**src/rtl/mult_seq_ctrl.sv**
```systemverilog
// Sequential shift-add unsigned multiplier: one add/shift step per enabled clock,
// WIDTH+1 cycles from an accepted start to a one-cycle done pulse.
module mult_seq_ctrl #(
  parameter int WIDTH = 32
) (
  input  logic               clk_i,
  input  logic               rst_i,
  input  logic               en_i,
  input  logic               start_i,
  input  logic [WIDTH-1:0]   a_i,
  input  logic [WIDTH-1:0]   b_i,
  output logic               busy_o,
  output logic               done_o,
  output logic [2*WIDTH-1:0] product_o
);

  localparam int CNT_W = $clog2(WIDTH + 1);

  typedef enum logic [1:0] {
    IDLE = 2'd0,
    RUN  = 2'd1,
    DONE = 2'd2
  } state_t;

  state_t               state_q, state_d;
  logic [CNT_W-1:0]     cnt_q, cnt_d;
  logic [2*WIDTH-1:0]   acc_q, acc_d;
  logic [WIDTH-1:0]     mcand_q, mcand_d;
  logic [2*WIDTH-1:0]   product_q, product_d;

  // Upper half plus the selected multiplicand, one bit wider to keep the carry.
  logic [WIDTH:0]       sum;
  logic [2*WIDTH-1:0]   acc_shift;

  always_comb begin
    sum       = {1'b0, acc_q[2*WIDTH-1:WIDTH]} + ({1'b0, mcand_q} & {(WIDTH+1){acc_q[0]}});
    acc_shift = {sum, acc_q[WIDTH-1:1]};
  end

  always_comb begin
    // NOTE: every _d gets its hold value first, so no path can infer a latch.
    state_d   = state_q;
    cnt_d     = cnt_q;
    acc_d     = acc_q;
    mcand_d   = mcand_q;
    product_d = product_q;

    if (en_i) begin
      unique case (state_q)
        IDLE: begin
          if (start_i) begin
            state_d = RUN;
            mcand_d = a_i;
            acc_d   = {{WIDTH{1'b0}}, b_i};
            cnt_d   = '0;
          end
        end
        RUN: begin
          acc_d = acc_shift;
          cnt_d = cnt_q + CNT_W'(1);
          if (cnt_q == CNT_W'(WIDTH - 1)) begin
            state_d   = DONE;
            product_d = acc_shift;
          end
        end
        DONE: state_d = IDLE;
        default: state_d = IDLE;
      endcase
    end
  end

  // NOTE: the datapath registers are reset too, so an abandoned run leaves no residue.
  always_ff @(posedge clk_i or posedge rst_i) begin
    if (rst_i) begin
      state_q   <= IDLE;
      cnt_q     <= '0;
      acc_q     <= '0;
      mcand_q   <= '0;
      product_q <= '0;
    end else begin
      // NOTE: non-blocking so every register samples pre-edge values.
      state_q   <= state_d;
      cnt_q     <= cnt_d;
      acc_q     <= acc_d;
      mcand_q   <= mcand_d;
      product_q <= product_d;
    end
  end

  // State-decoded outputs: they hold with en_i low and never see start_i combinationally.
  assign busy_o    = (state_q != IDLE);
  assign done_o    = (state_q == DONE);
  assign product_o = product_q;

endmodule

```
**config.mk**
```make
export PLATFORM = ihp-sg13g2
export DESIGN_NAME = mult_seq_ctrl
export DESIGN_NICKNAME = d
export VERILOG_FILES = /design/src/rtl/mult_seq_ctrl.sv
export SDC_FILE = /design/constraint.sdc
export NUM_CORES = 1
export LEC_CHECK = 0
export BUFFER_PORTS_ARGS = -buffer_cell sg13g2_buf_2
export CAP_MARGIN = 25
export CORE_MARGIN = 20
export CORE_UTILIZATION = 55
export DETAILED_ROUTE_END_ITERATION = 7
export HOLD_SLACK_MARGIN = 0.08
export PLACE_DENSITY = 0.78
export SLEW_MARGIN = 20
export SYNTH_ARGS = -nofsm -noshare
export SYNTH_HDL_FRONTEND = slang
export SYNTH_SLANG_ARGS = --single-unit
```
**constraint.sdc**
```tcl
create_clock -name clk_i -period 8.6 [get_ports clk_i]
set_clock_uncertainty 0.15 [all_clocks]
set_input_delay 0.43 -clock clk_i [delete_from_list [all_inputs] [get_ports clk_i]]
set_output_delay 0.43 -clock clk_i [all_outputs]
set_load 0.01 [all_outputs]
```
==> impl_metrics.toml, run 1 <==
[outcome]
status = "finished, violations left"
violations = "fanout limit"

[floorplanning]
die_h_um = 220.1
start_util_pct = 57.14
rows = 46
die_area_um2 = 48440
core-area_um2 = 31210
die_w_um = 220.1
tapCellCount = 0
ioPinCount = 134

[clock_network]
cts_hold_buf = 15
insertion_delay_ns = 0.37
path_clk_slew_ns = 0.03
postCtsSetupBuffers = 0
ctsResizeCount = 0
cts_buffer_depth = 3
cts_tree = "built"
cts_max_level = 5
cts_root_buffer = "buf_8"
cts.sinks = 168
cts_buffers = 49

[sta]
slew_violations = 0
tns_ns = 0
worst_slew_pin_slew_ns = 0.6496
hold_viol = 0
holdWs_ns = 0.09824
layout_setup_ws_ns = 6.055
fin_crit_sh_pct = 29.59
min_period_ns = 2.545
rsz0062_at_grt = "no"
relSlewSlack_pct = 74.09
fmax_ghz = 0.3930
drv_fanout = 1
setup_violations = 0

[detailed_routing]
antenna_left = 0
wl_um = 35880
drtIter0Drc = 523
drc_errors = 0
first_pass_iters = 4
via_per_inst = 6.268
vias = 8656
wl_per_cell_um = 25.98

[placed_design]
routabilityCongestion = 0.5700
dp.cells = 1304
port_buffers = 133
post-place-ws_ns = 6.104
placed_cell_area_um2 = 19040
dp_hpwl_um = 27420

[setup_path]
required_ns = 8.70
crit_path_max_fanout = 8
worstSetupEndpointType = "register"
cp.arrival_ns = 2.64
crit_path_start_kind = "register"
worst-setup-path-type = "register to register"

[yosys]
yosys-top-cells-area = "dfrbpq_1 46%, o21ai_1 9.4%, nand2_1 6.5%"
yosysWarnings = 1
synthFlopType = "dfrbpq_1"
synth_top_cell_area_share_pct = 46.15
syn_nets = 1224
syn_area_um2 = 17840
syn_inst = 1156
yosysSeqAreaShare_pct = 46.15
yosysTopAreaCell = "dfrbpq_1"
synth-seq-cells = 168
syn_area_per_cell_um2 = 15.43
synth.distinct_cells = 32

[run]
drv_cap = 0

[global_routing]
grt_pass1_vias = 8662
grt_usage_pct = 9.784
grt-ovfl-total = 0
antenna_found_initial = 0
grt_pass1_wl_um = 56300
grt_start_max_net_pins = 17

[layout]
antenna_cells = 0
layout-drive-gt1-share_pct = 13.32
final_cells = 1381
final_core_util_pct = 67.00
design_area_um2 = 20910
final_common_cell = "o21ai_1"
final_cell_mix = "184 x o21ai_1, 168 x dfrbpq_1, 160 x nand2_1, 133 x buf_2, 126 x buf_1"
nNetsFinal = 1443
syn_to_final_growth_pct = 17.26

[pwr]
power_mw = 3.592
power_leakage_nw = 788.8
peakVddDrop_uv = 4221
power_density_nw_per_um2 = 171.7

[worst_hold_path]
worstHoldPathType = "primary input to register"
[worst max-delay path, cell delays in order (launching register included)]
cell      delay [ns]
dfrbpq_1        0.26
nor2b_1         0.30
nand2_1         0.18
nor3_1          0.53
buf_1           0.28
buf_1           0.24
buf_1           0.26
mux2_1          0.21
[report_power, final]
part	switching [mW]	internal, mW
Sequential	0.192	1.45
Combinational	0.656	0.482
Clock	0.261	0.554
[sequential cells by signal, indices dropped and copies added, names as in the netlist]
register and cells:
cnt_q 6, state_q 2, mcand_q 32, product_o 64, acc_q 64
[cell usage after synthesis (3+ instances only)]
cell	instances
o21ai_1	184
and3_1	5
and2_1	19
nor3_1	15
xnor2_1	46
nand3_1	24
mux2_1	60
nand4_1	8
nand2_1	160
buf_1	90
xor2_1	30
nor4_1	5
or4_1	3
nor2_1	53
dfrbpq_1	168
a221oi_1	10
inv_1	31
buf_4	4
and4_1	4
nor2b_1	68
a21oi_1	75
a21o_1	18
a22oi_1	34
nand2b_1	6
or2_1	15
buf_2	15
[layout make-up]
cell class,instances,area (µm²)
fill,1482,10300
multi-input combinational,845,8513
sequential,168,8230
timing repair buffer,279,2448
clock buffer,49,1504
inverter,32,176.0
clock inverter,8,43.55
[layer usage]
| metal | routed length [µm] | share of wire [%] | GRT usage [%] |
|---|---|---|---|
| Metal2 | 18380 | 51 | 24.18 |
| Metal3 | 16260 | 45 | 15.72 |
| Metal4 | 1242 | 3.5 | 0.1831 |
| Metal5 | 0 | 0 | 0 |
[logic make-up (layout without fill, tap and decap cells)]
| family | Yosys count | after routing | synth area share, % |
|---|---|---|---|
| simple gates | 388 | 388 | 18.10 |
| buf+inv | 143 | 368 | 6.125 |
| compound gates | 321 | 321 | 17.34 |
| xor+xnor | 76 | 76 | 6.186 |
| flops | 168 | 168 | 46.15 |
| mux | 60 | 60 | 6.104 |
[final timing paths]
check / start / end / slack [ns] / cells after the start
min in group asynchronous: rst_i / acc_q[3] / 0.33 / 3
min: a_i[24] / mcand_q[24] / 0.1 / 2
max: state_q[0] / product_o[12] / 6.06 / 7
max reg2reg: state_q[0] / product_o[12] / 6.06 / 7
max in group asynchronous: rst_i / mcand_q[15] / 6.49 / 9
min reg2reg: product_o[53] / product_o[53] / 0.13 / 2
No activity file was read; power rests on OpenSTA's default activity.
==> run 2: changes to the inputs <==
==> constraint.sdc (replaced) <==
create_clock -name clk_i -period 2.56 [get_ports clk_i]
set_clock_uncertainty 0.15 [all_clocks]
set_input_delay 0.128 -clock clk_i [delete_from_list [all_inputs] [get_ports clk_i]]
set_output_delay 0.128 -clock clk_i [all_outputs]
set_load 0.01 [all_outputs]
==> run 2 against run 1 <==
The run still ends with fanout limit unresolved. Non-clock buffer count increased by 67. Clock-buffer cell count unchanged. First-iteration DRC count increased by 6.3%. Die area unchanged. Register-to-register slack got worse by 5.8 ns. Routed wire length increased by 5.9%. Critical path depth increased by 6. Combinational power increased to 3.5 times the previous value. Via count increased by 4.4%. Hold slack improved by 0.030 ns. Clock power increased to 3.3 times the previous value. Global-route usage increased by 0.60 points. Highest routed layer unchanged.
==> impl_metrics.toml, run 2 (same netlist as run 1, synthesis figures left out) <==
[detailed_routing]
antenna_left = 0
drc_errors = 0
wl_metal4_um = 1487
drt-metal2-wl_um = 19530
via_per_inst = 6.238
drtIter0Drc = 556
wl_per_cell_um = 26.24
wl_um = 38000
first_pass_iters = 4
vias = 9033
routed-wl-metal3_um = 16980

[setup_path]
worstSetupEndpointType = "register"
worst-setup-path-type = "register to register"
required_ns = 2.64
r2r_cells = 13
crit_path_max_fanout = 8
cp.arrival_ns = 2.40
r2r_end = "product_o[62]"
r2r-start = "acc_q[0]"
r2r_slack_ns = 0.24
crit_path_start_kind = "register"

[clock_network]
cts.sinks = 168
cts_root_buffer = "buf_8"
cts_tree = "built"
path_clk_slew_ns = 0.03
insertion_delay_ns = 0.37
cts_max_level = 5
cts_buffer_depth = 3
cts_buffers = 49

[layout]
layout-drive-gt1-share_pct = 13.40
multi_input_area_um2 = 8513
ff_latch_area_um2 = 8230
filler_cell_count = 1410
syn_to_final_growth_pct = 22.97
nNetsFinal = 1510
final_common_cell = "o21ai_1"
antenna_cells = 0
final_cell_mix = "184 x o21ai_1, 168 x dfrbpq_1, 160 x nand2_1, 141 x buf_2, 128 x buf_1"

[sta]
drv_fanout = 1
tns_ns = 0
rsz0062_at_grt = "no"
fmax_ghz = 0.4312
relSlewSlack_pct = 80.89
slew_violations = 0
setup_violations = 0
holdWs_ns = 0.1287
min_period_ns = 2.319
worst_slew_pin_slew_ns = 0.4791
hold_viol = 0
fin_crit_sh_pct = 90.59

[global_routing]
grt_pass1_vias = 8977
grt_pass1_wl_um = 59360
grt-ovfl-total = 0
grt_start_max_net_pins = 17
antenna_found_initial = 0
grt_usage_pct = 10.38

[placed_design]
port_buffers = 133
routabilityCongestion = 0.5606
dp_hpwl_um = 27560

[pwr]
power_density_nw_per_um2 = 555.2
power_leakage_nw = 750.0
peakVddDrop_uv = 13100

[floorplanning]
die_w_um = 220.1
core-area_um2 = 31210
ioPinCount = 134
rows = 46
die_area_um2 = 48440
tapCellCount = 0
die_h_um = 220.1
start_util_pct = 57.14

[outcome]
status = "finished, violations left"
violations = "fanout limit"

[run]
drv_cap = 0

[worst_hold_path]
worstHoldPathType = "register to register"
min_from = "acc_q[47]"
hold_end = "acc_q[47]"
holdPathStages = 2
run 2: cell count changes in the layout (fill, tap and decap cells not counted), sizes merged:
cell         delta
dlygate4sd3    +56
buf            +11
run 2: area by class of cell:
class / instances / share of cell area [%]
clock buffers: 49 / 6.858
flip-flops and latches: 168 / 37.52
multi-input cells: 845 / 38.82
clock inverters: 8 / 0.1985
repair buffers: 346 / 15.79
inverters: 32 / 0.8107
run 2: metal layers:
| metal | part of all wire (%) | track usage, % | vias up |
|---|---|---|---|
| Metal5 | 0 | 0 | - |
| Metal3 | 45 | 16.19 | 264 |
| Metal4 | 3.9 | 0.07324 | 0 |
| Metal2 | 51 | 26.40 | 4140 |
| Metal1 | - | - | 4629 |
run 2: stage by stage:
step	std cells	setup slack, ns	total power [mW]	area [µm²]	util [%]
3_5_place_dp	1313	0.2673	9.248	19130	61.28
6_report	1448	0.2408	12.18	21930	70.26
4_1_cts	1446	0.2525	12.13	21920	70.21
2_1_floorplan	1156	0.6197	8.341	17840	-
5_1_grt	1448	0.01033	12.82	21930	70.26
3_3_place_gp	1313	0.3414	9.129	19130	61.28
run 2: how the worst max path moves through the flow:
| stage | startpoint | end | slack, ns | depth (start not counted) |
|---|---|---|---|---|
| after CTS | acc_q[0] | acc_q[59] | 0.25 | 12 |
| after global placement | acc_q[0] | product_o[59] | 0.34 | 12 |
| after detailed placement | acc_q[0] | product_o[59] | 0.27 | 12 |
| after floorplan | rst_i | acc_q[0] | 0.62 | 1 |
| final | acc_q[0] | product_o[62] | 0.24 | 13 |
| after global routing | acc_q[0] | product_o[61] | 0.01 | 13 |
run 2: critical path: stages, from the launching register on:
cell      delay, ns
dfrbpq_1       0.23
buf_1          0.19
buf_1          0.19
buf_1          0.14
o21ai_1        0.06
nand3_1        0.06
o21ai_1        0.07
and4_1         0.11
a21o_1         0.17
a221oi_1       0.21
o21ai_1        0.18
a221oi_1       0.20
xnor2_1        0.13
o21ai_1        0.10
run 2: power breakdown:
part           switching, mW  internal [mW]
Sequential             0.623           4.86
Clock                  0.869           1.86
Combinational           2.24           1.72
Total                   3.74           8.44
run 2: repair_timing:
action | in CTS | in global routing
hold buffers | 76 | 0
endpoints found under the hold margin | 91 | 0
setup endpoints to repair | 0 | 6
setup buffers | 0 | 2
resized for setup | 0 | 0
==> run 3: changes to the inputs <==
--- a/config.mk
+++ b/config.mk
@@ -8,10 +8,10 @@
 export BUFFER_PORTS_ARGS = -buffer_cell sg13g2_buf_2
 export CAP_MARGIN = 25
 export CORE_MARGIN = 20
-export CORE_UTILIZATION = 55
+export CORE_UTILIZATION = 59
 export DETAILED_ROUTE_END_ITERATION = 7
 export HOLD_SLACK_MARGIN = 0.08
-export PLACE_DENSITY = 0.78
+export PLACE_DENSITY = 0.83
 export SLEW_MARGIN = 20
 export SYNTH_ARGS = -nofsm -noshare
 export SYNTH_HDL_FRONTEND = slang
==> run 3 against run 2 <==
Clock power about the same. The flow still finishes with violations (fanout limit). Highest routed layer is now Metal5. Largest cell class unchanged. First-iteration DRC count up 9.7%. Largest power group unchanged. Total power is 0.24% higher.
==> impl_metrics.toml, run 3 (same netlist as run 1, synthesis figures left out) <==
[outcome]
status = "finished, violations left"
violations = "fanout limit"

[pwr]
peakVddDrop_uv = 12500
power_density_nw_per_um2 = 560.4
power_leakage_nw = 658.9

[global_routing]
grt_pass1_vias = 9055
grt_usage_pct = 11.32
grtUsagemetal2_pct = 28.89
antenna_found_initial = 0
grt_util_metal4_pct = 0.3906
grt_pass1_wl_um = 60490
grt-busiest-layer = "Metal2"
grt_start_max_net_pins = 17
grt-ovfl-total = 0
metal3_usage_pct = 17.33

[placed_design]
routabilityCongestion = 0.5741
dp_hpwl_um = 26840
port_buffers = 133

[clock_network]
cts_tree = "built"
cts_max_level = 5
cts_hold_buf = 70
insertion_delay_ns = 0.37
cts_buffers = 49
postCtsSetupBuffers = 0
cts.sinks = 168
path_clk_slew_ns = 0.03
cts_root_buffer = "buf_8"
ctsResizeCount = 0
cts_buffer_depth = 3

[setup_path]
cpPeakStageDelay_ns = 0.26
crit_chain = "buf_2, buf_1, buf_1, buf_1, o21ai_1, nand3_1, o21ai_1, and4_1, a221oi_1, o21ai_1, a221oi_1, xnor2_1, o21ai_1"
cp_common_cell = "o21ai_1"
worstSetupEndpointType = "register"
required_ns = 2.65
cp.arrival_ns = 2.40
cpMaxStageDelayCell = "dfrbpq_1"
crit_path_max_fanout = 8
crit_buf_inv = 4
worst-setup-path-type = "register to register"
critPathTopFamily = "compound AO/OA/AOI/OAI gates"
crit_path_start_kind = "register"

[floorplanning]
start_util_pct = 60.51
rows = 45
die_area_um2 = 45740
die_h_um = 213.9
core-area_um2 = 29470
tapCellCount = 0
ioPinCount = 134
die_w_um = 213.9

[run]
drv_cap = 0

[layout]
final_cell_mix = "184 x o21ai_1, 168 x dfrbpq_1, 160 x nand2_1, 145 x buf_2, 116 x buf_1"
layout-drive-gt1-share_pct = 13.81
nNetsFinal = 1496
filler_cell_count = 1236
antenna_cells = 0
final_common_cell = "o21ai_1"
syn_to_final_growth_pct = 22.14
final_core_util_pct = 73.91

[sta]
tns_ns = 0
min_period_ns = 2.306
drv_fanout = 1
rsz0062_at_grt = "no"
fin_crit_sh_pct = 90.09
slew_violations = 0
setup_violations = 0
relSlewSlack_pct = 79.64
worst_slew_pin_slew_ns = 0.5106
fmax_ghz = 0.4336
hold_viol = 0

[detailed_routing]
first_pass_iters = 5
vias = 9181
antenna_left = 0
drtIter0Drc = 610
drc_errors = 0
wl_um = 39000
wl_per_cell_um = 27.19
via_per_inst = 6.402

[worst_hold_path]
worstHoldPathType = "register to register"
-- run 3: cell count changes in the layout (fill, tap and decap cells not counted) --
cell,previous run,this run
dlygate4sd3_1,76,70
buf_2,141,145
buf_1,128,116
-- run 3: metal layers --
| layer | up-vias | routed length [µm] |
|---|---|---|
| Metal1 | 4606 | - |
| Metal2 | 4290 | 20330 |
| Metal3 | 283 | 17070 |
| Metal4 | 2 | 1590 |
| Metal5 | - | 2 |
-- run 3: cell type report --
cell class | instances | area [µm²] | area share, %
Timing Repair Buffer | 332 | 3315 | 15.22
Clock buffer | 49 | 1504 | 6.905
Inverter | 32 | 177.8 | 0.8163
Clock inverter | 8 | 43.55 | 0.1999
Multi-Input combinational cell | 845 | 8513 | 39.08
Sequential cell | 168 | 8230 | 37.78
-- run 3: worst paths after layout --
kind / cells past startpoint / startpoint / slack, ns / endpoint
setup / recovery: 13 / acc_q[0] / 0.25 / acc_q[62]
hold / removal: 2 / product_o[55] / 0.13 / product_o[55]
max in group asynchronous: 6 / rst_i / 1.17 / acc_q[10]
hold reg to reg: 2 / product_o[55] / 0.13 / product_o[55]
min in group asynchronous: 3 / rst_i / 0.27 / acc_q[26]
setup reg to reg: 13 / acc_q[0] / 0.25 / acc_q[62]
-- run 3: tightest hold or removal path, stage by stage (launching register included) --
cell      delay, ns
dfrbpq_1       0.17
nand2_1        0.04
o21ai_1        0.04
-- run 3: stage by stage --
step | instances | setup WS (ns) | total power, mW | hold WS [ns] | cell area, µm²
floorplan | 1156 | 0.6197 | 8.341 | 0.07357 | 17840
global placement | 1307 | 0.3507 | 9.100 | 0.1210 | 19090
detailed placement | 1307 | 0.2617 | 9.235 | 0.1254 | 19090
CTS | 1434 | 0.2744 | 12.08 | 0.1320 | 21780
global route | 1434 | 0.02499 | 12.82 | 0.1359 | 21780
finish | 1434 | 0.2536 | 12.21 | 0.1292 | 21780
-- run 3: where the power goes --
group	internal, mW	switching [mW]	total (mW)
clock	1.86	0.880	2.74
sequential	4.86	0.671	5.53
combinational	1.69	2.24	3.94
total	8.41	3.79	12.2
